--- src/rtl/ram8_bank.sv ---
// Eight-word register bank: demuxed load, 8-way read mux and a self-timed clear sweep.
// Optional macro RAM8_WRITE_THROUGH_EN: in IDLE, a pending load bypasses its data to out.
module ram8_bank #(
  parameter int WIDTH = 16
) (
  input  logic             clk,
  input  logic             rst,
  input  logic [WIDTH-1:0] in,
  input  logic [2:0]       address,
  input  logic             load,
  input  logic             clr,
  output logic [WIDTH-1:0] out,
  output logic             busy,
  output logic             state_o,
  output logic [2:0]       cnt_o
);

  typedef enum logic {
    IDLE  = 1'b0,
    SWEEP = 1'b1
  } state_t;

  state_t           state_q, state_d;
  logic [2:0]       cnt_q, cnt_d;
  logic [WIDTH-1:0] mem_q [8];
  logic [7:0]       load_en;
  logic [7:0]       zero_en;
  logic             write_ok;

  // A write is only accepted in IDLE, and a same-edge clear request wins.
  assign write_ok = (state_q == IDLE) && load && !clr;

  always_comb begin
    state_d = state_q;
    cnt_d   = cnt_q;
    load_en = '0;
    zero_en = '0;
    for (int k = 0; k < 8; k++) begin
      load_en[k] = write_ok && (address == 3'(k));
    end
    case (state_q)
      IDLE: begin
        if (clr) begin
          state_d = SWEEP;
          cnt_d   = 3'd0;
        end
      end
      SWEEP: begin
        for (int k = 0; k < 8; k++) begin
          zero_en[k] = (cnt_q == 3'(k));
        end
        cnt_d = cnt_q + 3'd1;
        if (cnt_q == 3'd7) begin
          state_d = IDLE;
        end
      end
      default: begin
        state_d = IDLE;
        cnt_d   = 3'd0;
      end
    endcase
  end

  always_ff @(posedge clk or posedge rst) begin
    if (rst) begin
      state_q <= IDLE;
      cnt_q   <= 3'd0;
    end else begin
      state_q <= state_d;
      cnt_q   <= cnt_d;
    end
  end

  always_ff @(posedge clk or posedge rst) begin
    if (rst) begin
      for (int k = 0; k < 8; k++) begin
        mem_q[k] <= '0;
      end
    end else begin
      for (int k = 0; k < 8; k++) begin
        if (zero_en[k]) begin
          mem_q[k] <= '0;
        end else if (load_en[k]) begin
          mem_q[k] <= in;
        end
      end
    end
  end

`ifdef RAM8_WRITE_THROUGH_EN
  assign out = write_ok ? in : mem_q[address];
`else
  assign out = mem_q[address];
`endif

  assign busy    = (state_q == SWEEP);
  assign state_o = state_q;
  assign cnt_o   = cnt_q;

endmodule

--- config.mk ---
export PLATFORM = ihp-sg13g2
export DESIGN_NAME = ram8_bank
export DESIGN_NICKNAME = d
export VERILOG_FILES = /design/src/rtl/ram8_bank.sv
export SDC_FILE = /design/constraint.sdc
export NUM_CORES = 1
export LEC_CHECK = 0
export BUFFER_PORTS_ARGS = -buffer_cell sg13g2_buf_2
export CAP_MARGIN = 20
export CORE_MARGIN = 17
export CORE_UTILIZATION = 55
export DETAILED_ROUTE_END_ITERATION = 10
export HOLD_SLACK_MARGIN = 0.1
export PLACE_DENSITY = 0.82
export SKIP_LAST_GASP = 1
export SYNTH_ARGS = -nofsm -noshare
export SYNTH_HDL_FRONTEND = slang
export SYNTH_SLANG_ARGS = --single-unit
--- constraint.sdc ---
create_clock -name clk -period 3.25 [get_ports clk]
set_input_delay 0.65 -clock clk [delete_from_list [all_inputs] [get_ports clk]]
set_output_delay 0.65 -clock clk [all_outputs]
set_load 0.005 [all_outputs]
==> summary.md, run 1 <==
| Metric | Value |
|---|---|
| Chip width | ~190 µm |
| HP Start | cnt_o[2] |
| Worst-Skew Late Latency | 0.37 ns |
| CTS tree | done |
| Sinks on Clock Net | 132 |
| Hold_buf cts | 0 |
| Area grow syn2layout | 11.5% |
| RD Place Congestion | around 0.53 |
| Detailed Route WL | 26.0 mm |
| Failing checks | fanout limit |
| TAP cells | 0 |
| Reg2reg end | mem_q[86] |
| Vias in the first global route | about 5,400 |
| Hpwl dp | between 15 and 20 mm |
| Core region area | 0.0235 mm² |
| Relative slew slack | around 76% |
| Max-fanout violation count | 1 |
| Nets | between 700 and 800 |
| Reg2reg start | busy |
| FF-to-FF setup slack | 1.57 ns |
| Critical path required time | 2.60 ns |
| Unrepaired setup endpoints after global routing | no |
| Final min period | approximately 2.5 ns |
| Simple-gate share of the synthesized area | under 10% |
| Setup violators final | 0 |
| Syn Area/Cell | roughly 20 µm² |
| Die area | roughly 0.036 mm² |
| Hold depth | 2 |
| Sequential element share of the synthesized area | 48.3% |
| DR vias | approximately 5,300 |
| Most frequent cells in the layout | mux2_1, dfrbpq_1, inv_1 |
| Grt total ovfl | 0 |
| Max Freq | 0.403 GHz |
| Power Density | ~380 mW/mm² |
| Number of synthesized register bits | around 130 |
| Compound-Gate Fraction of Synth Area | 7.95% |
| Pre-CTS setup slack | 0.775 ns |
| Pre-Repair DR Iteration Count | 4 |
| Reg2reg path depth | 7 |
| Buffers added on ports | 43 |
| Initial antenna violation count | 0 |
| IO Pins | 44 |
| Outcome | finished, violations left |
| Commonest non-fill, non-tap cell in the layout | mux2_1 |
| Net Count, Synth | 681 |
| Pin count of the biggest net entering global routing | 17 |
| Lkg Pwr | 0.656 µW |
| Die height | ~190 µm |
| Type of the worst setup path | input pin to primary output |
| Slew @ Worst Pin | slightly below 0.6 ns |
| Row count | 40 |
| Root Buffer | buf_8 |
| Setup crit end kind | primary output |
| Clk slew on worst S/H paths | about 0.02 ns |
| Post-route worst setup slack | between 0.7 and 0.8 ns |
| Startpoint types | input pin |
| Hold Path End | cnt_o[2] |
| Share of layout cells above drive strength 1 | around an eighth |
| Cts repair resizes | 0 |
| Prevailing post-synth register cell | dfrbpq_1 |
| Total power | roughly 5700 µW |
| CP arrival | 1.83 ns |
| First-pass GRT wire length | ~41 mm |
| XOR/XNOR Fraction of Synth Area | 0.108% |
| CTS H-Tree Depth | 5 |
| Setup repair bufs after CTS | 0 |
| Tcrit/Tclk final | 76.3% |
| Initial Util | between 50 and 60% |
| Post-Syn Instances | 658 |
| Clock buffer depth | 3 |
| Largest family of logic cells by synthesized area | multiplexers |
| Max VDD drop | about 4.4 mV |
| Count of warnings emitted by yosys | 1 |
| Hold WC Path Type | flop to flop |
| CP Max Fanout | 8 |
| Synth Cell Area | roughly 0.013 mm² |
| DRC viols | 0 |
| Antenna Nets Post-Route | 0 |
| Final Hold Viols | 0 |
| TritonCTS buffer count | 49 |
| Via density | 6.86 |
| N_diodes | 0 |
| Final Skew | 0.00689 ns |
| Slew Viols, Final | 0 |
| Mux share of post-synthesis cell area | between 20% and 30% |
| DR WL/cell | about 34 µm |
| Tot GR Track Use | roughly a tenth |
| Initial detailed-routing violation count | roughly 340 |
| Setup TNS | 0 ns |
| Maxcap violations | 0 |
| Yosys cell types | 21 |
==> routing by layer <==
| metal | GRT usage, % | up-vias | wire length (µm) |
|---|---|---|---|
| Metal1 | - | 2563 | - |
| Metal5 | 0 | - | 76 |
| Metal3 | 15.4 | 171 | 11500 |
| Metal2 | 25.2 | 2514 | 13500 |
| Metal4 | 0.0986 | 6 | 988 |
==> synthesized netlist by cell type, drive strengths merged, types with 5 or more instances <==
library cell	number	area, µm²
a21oi	112	1020
and2	18	163
buf	75	1010
dfrbpq	132	6470
inv	115	626
mux2	142	2580
mux4	32	1220
nand2	5	36.3
nand4	5	54.4
nor2b	8	83.5
==> registers in the layout, summed over array words and instances, names as in the netlist <==
signal / flops
busy: 1
mem_q: 128
cnt_o: 3
==> how the worst max path moves through the flow <==
stage / from / endpoint / slack, ns / depth (start not counted)
final: address[0] / out[15] / 0.77 / 6
after global routing: address[0] / out[8] / 0.73 / 6
after CTS: address[0] / out[8] / 0.77 / 6
after detailed placement: address[0] / out[8] / 0.78 / 6
after global placement: address[0] / out[15] / 0.82 / 6
after floorplan: rst / busy / 0.14 / 1
==> metrics by stage <==
step,hold WS (ns),instance area [µm²],std cells,utilization (%)
2_1_floorplan,0.317,13400,658,-
3_3_place_gp,0.335,13400,713,57.0
3_5_place_dp,0.349,13400,713,57.0
4_1_cts,0.358,14900,766,63.5
5_1_grt,0.392,14900,766,63.5
6_report,0.352,14900,766,63.5
==> worst max-delay path: stages <==
cell and delay [ns]:
buf_2 0.14, buf_1 0.31, buf_1 0.24, mux4_1 0.27, mux2_1 0.12, buf_2 0.09
==> cell type report <==
cell class / count / area (µm²)
Multi-Input combinational cell: 336 / 5290
Inverter: 115 / 626
Timing Repair Buffer: 130 / 1030
Clock buffer: 49 / 1500
Sequential cell: 132 / 6470
Clock inverter: 4 / 21.8
Fill cell: 1060 / 8590
==> where the power goes <==
part	total (µW)	switching, µW	internal, µW
combinational	984	597	387
clock	2060	602	1460
sequential	2660	106	2550
total	5700	1300	4400
==> logic make-up (layout without fill, tap and decap cells) <==
kind of cell,after synthesis,count (layout)
buf+inv,190,298
flops,132,132
mux,174,174
compound gates,117,117
xor+xnor,1,1
simple gates,44,44
No activity file was read; power rests on OpenSTA's default activity.
==> run 2: changes to the inputs <==
--- a/config.mk
+++ b/config.mk
@@ -8,10 +8,10 @@
 export BUFFER_PORTS_ARGS = -buffer_cell sg13g2_buf_2
 export CAP_MARGIN = 20
 export CORE_MARGIN = 17
-export CORE_UTILIZATION = 55
+export CORE_UTILIZATION = 60
 export DETAILED_ROUTE_END_ITERATION = 10
 export HOLD_SLACK_MARGIN = 0.1
-export PLACE_DENSITY = 0.82
+export PLACE_DENSITY = 0.85
 export SKIP_LAST_GASP = 1
 export SYNTH_ARGS = -nofsm -noshare
 export SYNTH_HDL_FRONTEND = slang
==> constraint.sdc (replaced) <==
create_clock -name clk -period 2.4 [get_ports clk]
set_input_delay 0.48 -clock clk [delete_from_list [all_inputs] [get_ports clk]]
set_output_delay 0.48 -clock clk [all_outputs]
set_load 0.005 [all_outputs]
==> run 2 against run 1 <==
- core utilization grew 4.9 points
- critical path depth shrank 1
- combinational power grew 38%
- cell count grew 0.78%
- power grew 36%
- sequential power grew 35%
- first-iteration DRC count grew 20%
- non-clock buffer count grew 6
- routed wire length grew 1.3%
- cell area grew 0.47%
- sequential share of layout area shrank 0.20 points
- the flow still finishes with violations (fanout limit)
- clock skew grew 0.0025 ns
- critical endpoint is now out[2]
==> summary.md, run 2 (synthesis results as in run 1) <==
| Metric | Value |
|---|---|
| Outcome | finished, violations left |
| Failing checks | fanout limit |
| First-pass GRT wire length | between 40 and 50 mm |
| Final core occ | about 68% |
| Final min period | slightly above 2 ns |
| CP arrival | between 1.5 and 2 ns |
| Detailed Route WL | between 20 and 30 mm |
| Row count | 39 |
| Hpwl dp | 18.4 mm |
| Critical path required time | between 1.5 and 2 ns |
| Hold WC Path Type | input pin to flop |
| Pre-Repair DR Iteration Count | 5 |
| Final Hold Viols | 0 |
| Core region area | about 0.022 mm² |
| Max VDD drop | ~6.7 mV |
| Antenna Nets Post-Route | 0 |
| CTS H-Tree Depth | 5 |
| Type of the worst setup path | input pin to primary output |
| Tcrit/Tclk final | 84.1% |
| Slew Viols, Final | 0 |
| CTS tree | done |
| Chip width | approximately 180 µm |
| Vias in the first global route | 5,565 |
| Max-fanout violation count | 1 |
| CP Max Fanout | 8 |
| Max Freq | a little under 0.5 GHz |
| Grt total ovfl | 0 |
| Initial antenna violation count | 0 |
| Area grow syn2layout | 12.0% |
| Nets | 793 |
| Via density | 6.94 |
| Largest reg by FF count | mem_q |
| Setup crit end kind | primary output |
| Critical Path, Cell by Cell | buf_2, buf_1, mux4_1, mux2_1, buf_2 |
| TritonCTS buffer count | 49 |
| Root Buffer | buf_8 |
| Pin count of the biggest net entering global routing | 17 |
| IO Pins | 44 |
| DRC viols | 0 |
| Clk slew on worst S/H paths | 0.02 ns |
| Initial Util | ~61% |
| Total power | around 7800 µW |
| Worst-Skew Late Latency | between 0.3 and 0.4 ns |
| Largest register FFs | 128 |
| Power Density | approximately 520 mW/mm² |
| Cts repair resizes | 0 |
| Commonest non-fill, non-tap cell in the layout | mux2_1 |
| DR vias | between 5,000 and 6,000 |
| Maxcap violations | 0 |
| Unrepaired setup endpoints after global routing | no |
| Startpoint types | input pin |
| Buffers added on ports | 43 |
| Die area | between 0.03 and 0.04 mm² |
| Tot GR Track Use | between 10 and 15% |
| Initial detailed-routing violation count | between 400 and 500 |
| Final Skew | approximately 0.0093 ns |
| N_diodes | 0 |
| Slew @ Worst Pin | around 0.56 ns |
| Lkg Pwr | 0.559 µW |
| Share of layout cells above drive strength 1 | between 10% and 20% |
| Cell repeated most along the worst path | buf_2 |
| Clock buffer depth | 3 |
| Relative slew slack | between 70% and 80% |
| Setup repair bufs after CTS | 0 |
| TAP cells | 0 |
| Crit-path slowest cell | buf_1 |
| RD Place Congestion | 0.531 |
| Worst path max stage delay | between 0.3 and 0.4 ns |
| Setup violators final | 0 |
| Setup TNS | 0 ns |
| Hold_buf cts | 0 |
| Most frequent cells in the layout | mux2_1, dfrbpq_1, inv_1 |
| Die height | between 150 and 200 µm |
| Sinks on Clock Net | 132 |
| DR WL/cell | roughly 34 µm |
run 2: cell types whose count changed in the layout (fill, tap and decap cells not counted):
| cell | before | now |
|---|---|---|
| buf_2 | 45 | 51 |
| buf_1 | 85 | 83 |
| buf_4 | 0 | 2 |
| inv_1 | 119 | 118 |
| inv_2 | 0 | 1 |
run 2: power by group:
part           switching [µW]  internal, µW
registers                 147          3450
clock network             826          1980
logic                     826           531
run 2: critical path, delay by kind of cell:
family | cells | cell delay [ns]
buffers and inverters | 3 | 0.59
muxes | 2 | 0.47
run 2: final timing paths:
kind | start | to | slack [ns] | cells after the start
setup reg to reg | busy | mem_q[56] | 0.88 | 6
min in group asynchronous | rst | mem_q[101] | 0.42 | 2
hold / removal | clr | busy | 0.37 | 3
hold reg to reg | mem_q[48] | mem_q[48] | 0.37 | 3
max in group asynchronous | rst | mem_q[127] | 1.29 | 5
setup / recovery | address[0] | out[2] | 0.38 | 5
run 2: cell type report:
cell class                      instances  area (µm²)
Sequential cell                       132        6470
Clock buffer                           49        1500
Inverter                              115         628
Multi-Input combinational cell        336        5290
Clock inverter                          4        21.8
Fill cell                             909        6940
Timing Repair Buffer                  136        1090
run 2: routing by layer:
layer   wire (µm)  track usage, %  vias to the layer above
Metal1          -               -                     2568
Metal2      13400            27.0                     2611
Metal3      11800            16.8                      174
Metal4       1180           0.615                        2
Metal5         44               0                        -
run 2: metrics by stage:
stage          setup WS (ns)  cells  area (µm²)  hold slack, ns
2_1_floorplan          0.558    658       13400           0.317
3_3_place_gp           0.440    719       13500           0.338
3_5_place_dp           0.381    719       13500           0.353
4_1_cts                0.378    772       15000           0.348
5_1_grt                0.330    772       15000           0.346
6_report               0.381    772       15000           0.372
==> run 3: changes to the inputs <==
==> constraint.sdc (replaced) <==
create_clock -name clk -period 2.05 [get_ports clk]
set_input_delay 0.41 -clock clk [delete_from_list [all_inputs] [get_ports clk]]
set_output_delay 0.41 -clock clk [all_outputs]
set_load 0.005 [all_outputs]
==> run 3 against run 2 <==
- the run still ends with fanout limit unresolved
- routed wire length rose by 0.32%
- largest cell class unchanged
- via count fell by 1.8%
- largest power group unchanged
- critical path depth rose by 1
- critical endpoint is now out[14]
- cell count rose by 0.52%
- worst hold slack got worse by 0.066 ns
- count of clock-buffer cells in the layout did not move
==> summary.md, run 3 (synthesis results as in run 1) <==
| Metric | Value |
|---|---|
| Core region area | 0.0219 mm² |
| Antenna Nets Post-Route | 0 |
| Setup repair bufs after CTS | 0 |
| Fillers | a little under 900 |
| CTS tree | done |
| Logic pwr share | 17.9% |
| Pre-Repair DR Iteration Count | 5 |
| Nets | ~800 |
| Worst hold margin | slightly above 0.3 ns |
| Cell repeated most along the worst path | buf_2 |
| Pin count of the biggest net entering global routing | 17 |
| Critical Path, Cell by Cell | buf_2, buf_2, mux4_1, nand2_1, o21ai_1, buf_2 |
| CP startpoint | address[0] |
| DR WL/cell | ~34 µm |
| IO Pins | 44 |
| Final Skew | between 0.008 and 0.009 ns |
| DRC viols | 0 |
| Most frequent cells in the layout | mux2_1, dfrbpq_1, inv_1 |
| Grt total ovfl | 0 |
| Area grow syn2layout | 12.6% |
| Critical path required time | 1.64 ns |
| Reg2reg end | mem_q[80] |
| Sw frac | a little under a quarter |
| Chip width | around 180 µm |
| Final Instance Area | approximately 0.015 mm² |
| TAP cells | 0 |
| Die height | around 180 µm |
| N_diodes | 0 |
| FF+latch area | approximately 0.0065 mm² |
| Commonest non-fill, non-tap cell in the layout | mux2_1 |
| Final core occ | about 69% |
| Pre-CTS setup slack | a little over 0.3 ns |
| Maxcap violations | 0 |
| Max Freq | around 0.57 GHz |
| Cts repair resizes | 0 |
| Hold_buf cts | 0 |
| Die area | about 0.034 mm² |
| CTS H-Tree Depth | 5 |
| Share of layout cells above drive strength 1 | 14.9% |
| Crit-path slowest cell | mux4_1 |
| Internal power | approximately 7000 µW |
| CP Max Fanout | 8 |
| Outcome | finished, violations left |
| Reg2reg start | busy |
| Sinks on Clock Net | ~130 |
| Final min period | 1.75 ns |
| DR vias | about 5,300 |
| Failing checks | fanout limit |
| Final Hold Viols | 0 |
| Slew Viols, Final | 0 |
| Via density | ~6.8 |
| Largest register FFs | approximately 130 |
| Reg power frac | between 40% and 50% |
| TritonCTS buffer count | 49 |
| First-pass GRT wire length | a little over 40 mm |
| Unrepaired setup endpoints after global routing | no |
| Post-route worst setup slack | around 0.3 ns |
| FF-to-FF setup slack | ~0.48 ns |
| Worst setup path end | out[14] |
| Initial antenna violation count | 0 |
| Setup violators final | 0 |
| Setup crit end kind | primary output |
| Largest reg by FF count | mem_q |
| Tot GR Track Use | 10.8% |
| Detailed Route WL | ~26 mm |
| Relative slew slack | 79.5% |
| Worst path max stage delay | ~0.29 ns |
| Reg2reg path depth | 6 |
| Sw Pwr | about 2100 µW |
| Clock buffer depth | 3 |
| Type of the worst setup path | input pin to primary output |
| Row count | 39 |
| Slew @ Worst Pin | approximately 0.5 ns |
| Tcrit/Tclk final | between 80% and 90% |
| Startpoint types | input pin |
| Initial Util | slightly above 60% |
| Max VDD drop | ~8.0 mV |
| Post-DP Area | 0.0135 mm² |
| Lkg Pwr | about 0.56 µW |
| Initial detailed-routing violation count | 404 |
| RD Place Congestion | about 0.54 |
| Vias in the first global route | between 5,000 and 6,000 |
| Setup TNS | 0 ns |
| Max-fanout violation count | 1 |
| Power Density | just over 600 mW/mm² |
| Multi-input logic area | around 0.0053 mm² |
| Clk slew on worst S/H paths | around 0.03 ns |
| Worst-Skew Late Latency | 0.37 ns |
| Hpwl dp | about 19 mm |
| Root Buffer | buf_8 |
| Clk network pwr share | 35.9% |
| CP arrival | ~1.3 ns |
| Buffers added on ports | between 40 and 50 |
| Hold WC Path Type | input pin to flop |
[run 3: changes by cell type in the layout (fill, tap and decap cells not counted)]
| cell | delta |
|---|---|
| buf_2 | +6 |
| buf_8 | +2 |
| buf_1 | -4 |
[run 3: how the worst min path moves through the flow]
| stage | startpoint | end | slack (ns) | cells after the start |
|---|---|---|---|---|
| CTS | in[12] | mem_q[60] | 0.28 | 2 |
| global route | in[15] | mem_q[15] | 0.28 | 2 |
| floorplan | cnt_o[2] | cnt_o[2] | 0.32 | 2 |
| global placement | cnt_o[2] | cnt_o[2] | 0.34 | 2 |
| detailed placement | cnt_o[2] | cnt_o[2] | 0.35 | 2 |
| finish | in[1] | mem_q[49] | 0.31 | 2 |
[run 3: critical path, delay by kind of cell]
kind / cells / cell delay (ns)
buffers and inverters: 3 / 0.51
muxes: 1 / 0.29
AOI/OAI and AO/OA: 1 / 0.08
and+or+nand+nor: 1 / 0.06
[run 3: stage by stage]
stage | power (µW) | std cells
after global routing | 9440 | 776
after floorplan | 5410 | 658
after global placement | 5750 | 723
final | 9130 | 776
after CTS | 9090 | 776
after detailed placement | 5820 | 723
[run 3: power groups by stage]
stage,clock network [µW],registers (µW),logic (µW)
global placement,0,4230,1520
detailed placement,0,4240,1580
CTS,3260,4220,1610
finish,3280,4220,1640
floorplan,0,4160,1240
global route,3410,4250,1780
[run 3: area by class of cell]
type                    instances  area share [%]
flip-flops and latches        132            42.9
multi-input cells             336            35.1
clock buffers                  49            9.98
repair buffers                140            7.74
inverters                     115            4.17
clock inverters                 4           0.144
[run 3: per-layer routing]
layer | vias to the layer above | share of wire (%) | wire length [µm] | global-route usage, %
Metal2 | 2504 | 52 | 13800 | 27.8
Metal3 | 176 | 44 | 11700 | 16.7
Metal1 | 2576 | - | - | -
Metal4 | 2 | 3.6 | 957 | 0.107
Metal5 | - | 0.060 | 16 | 0
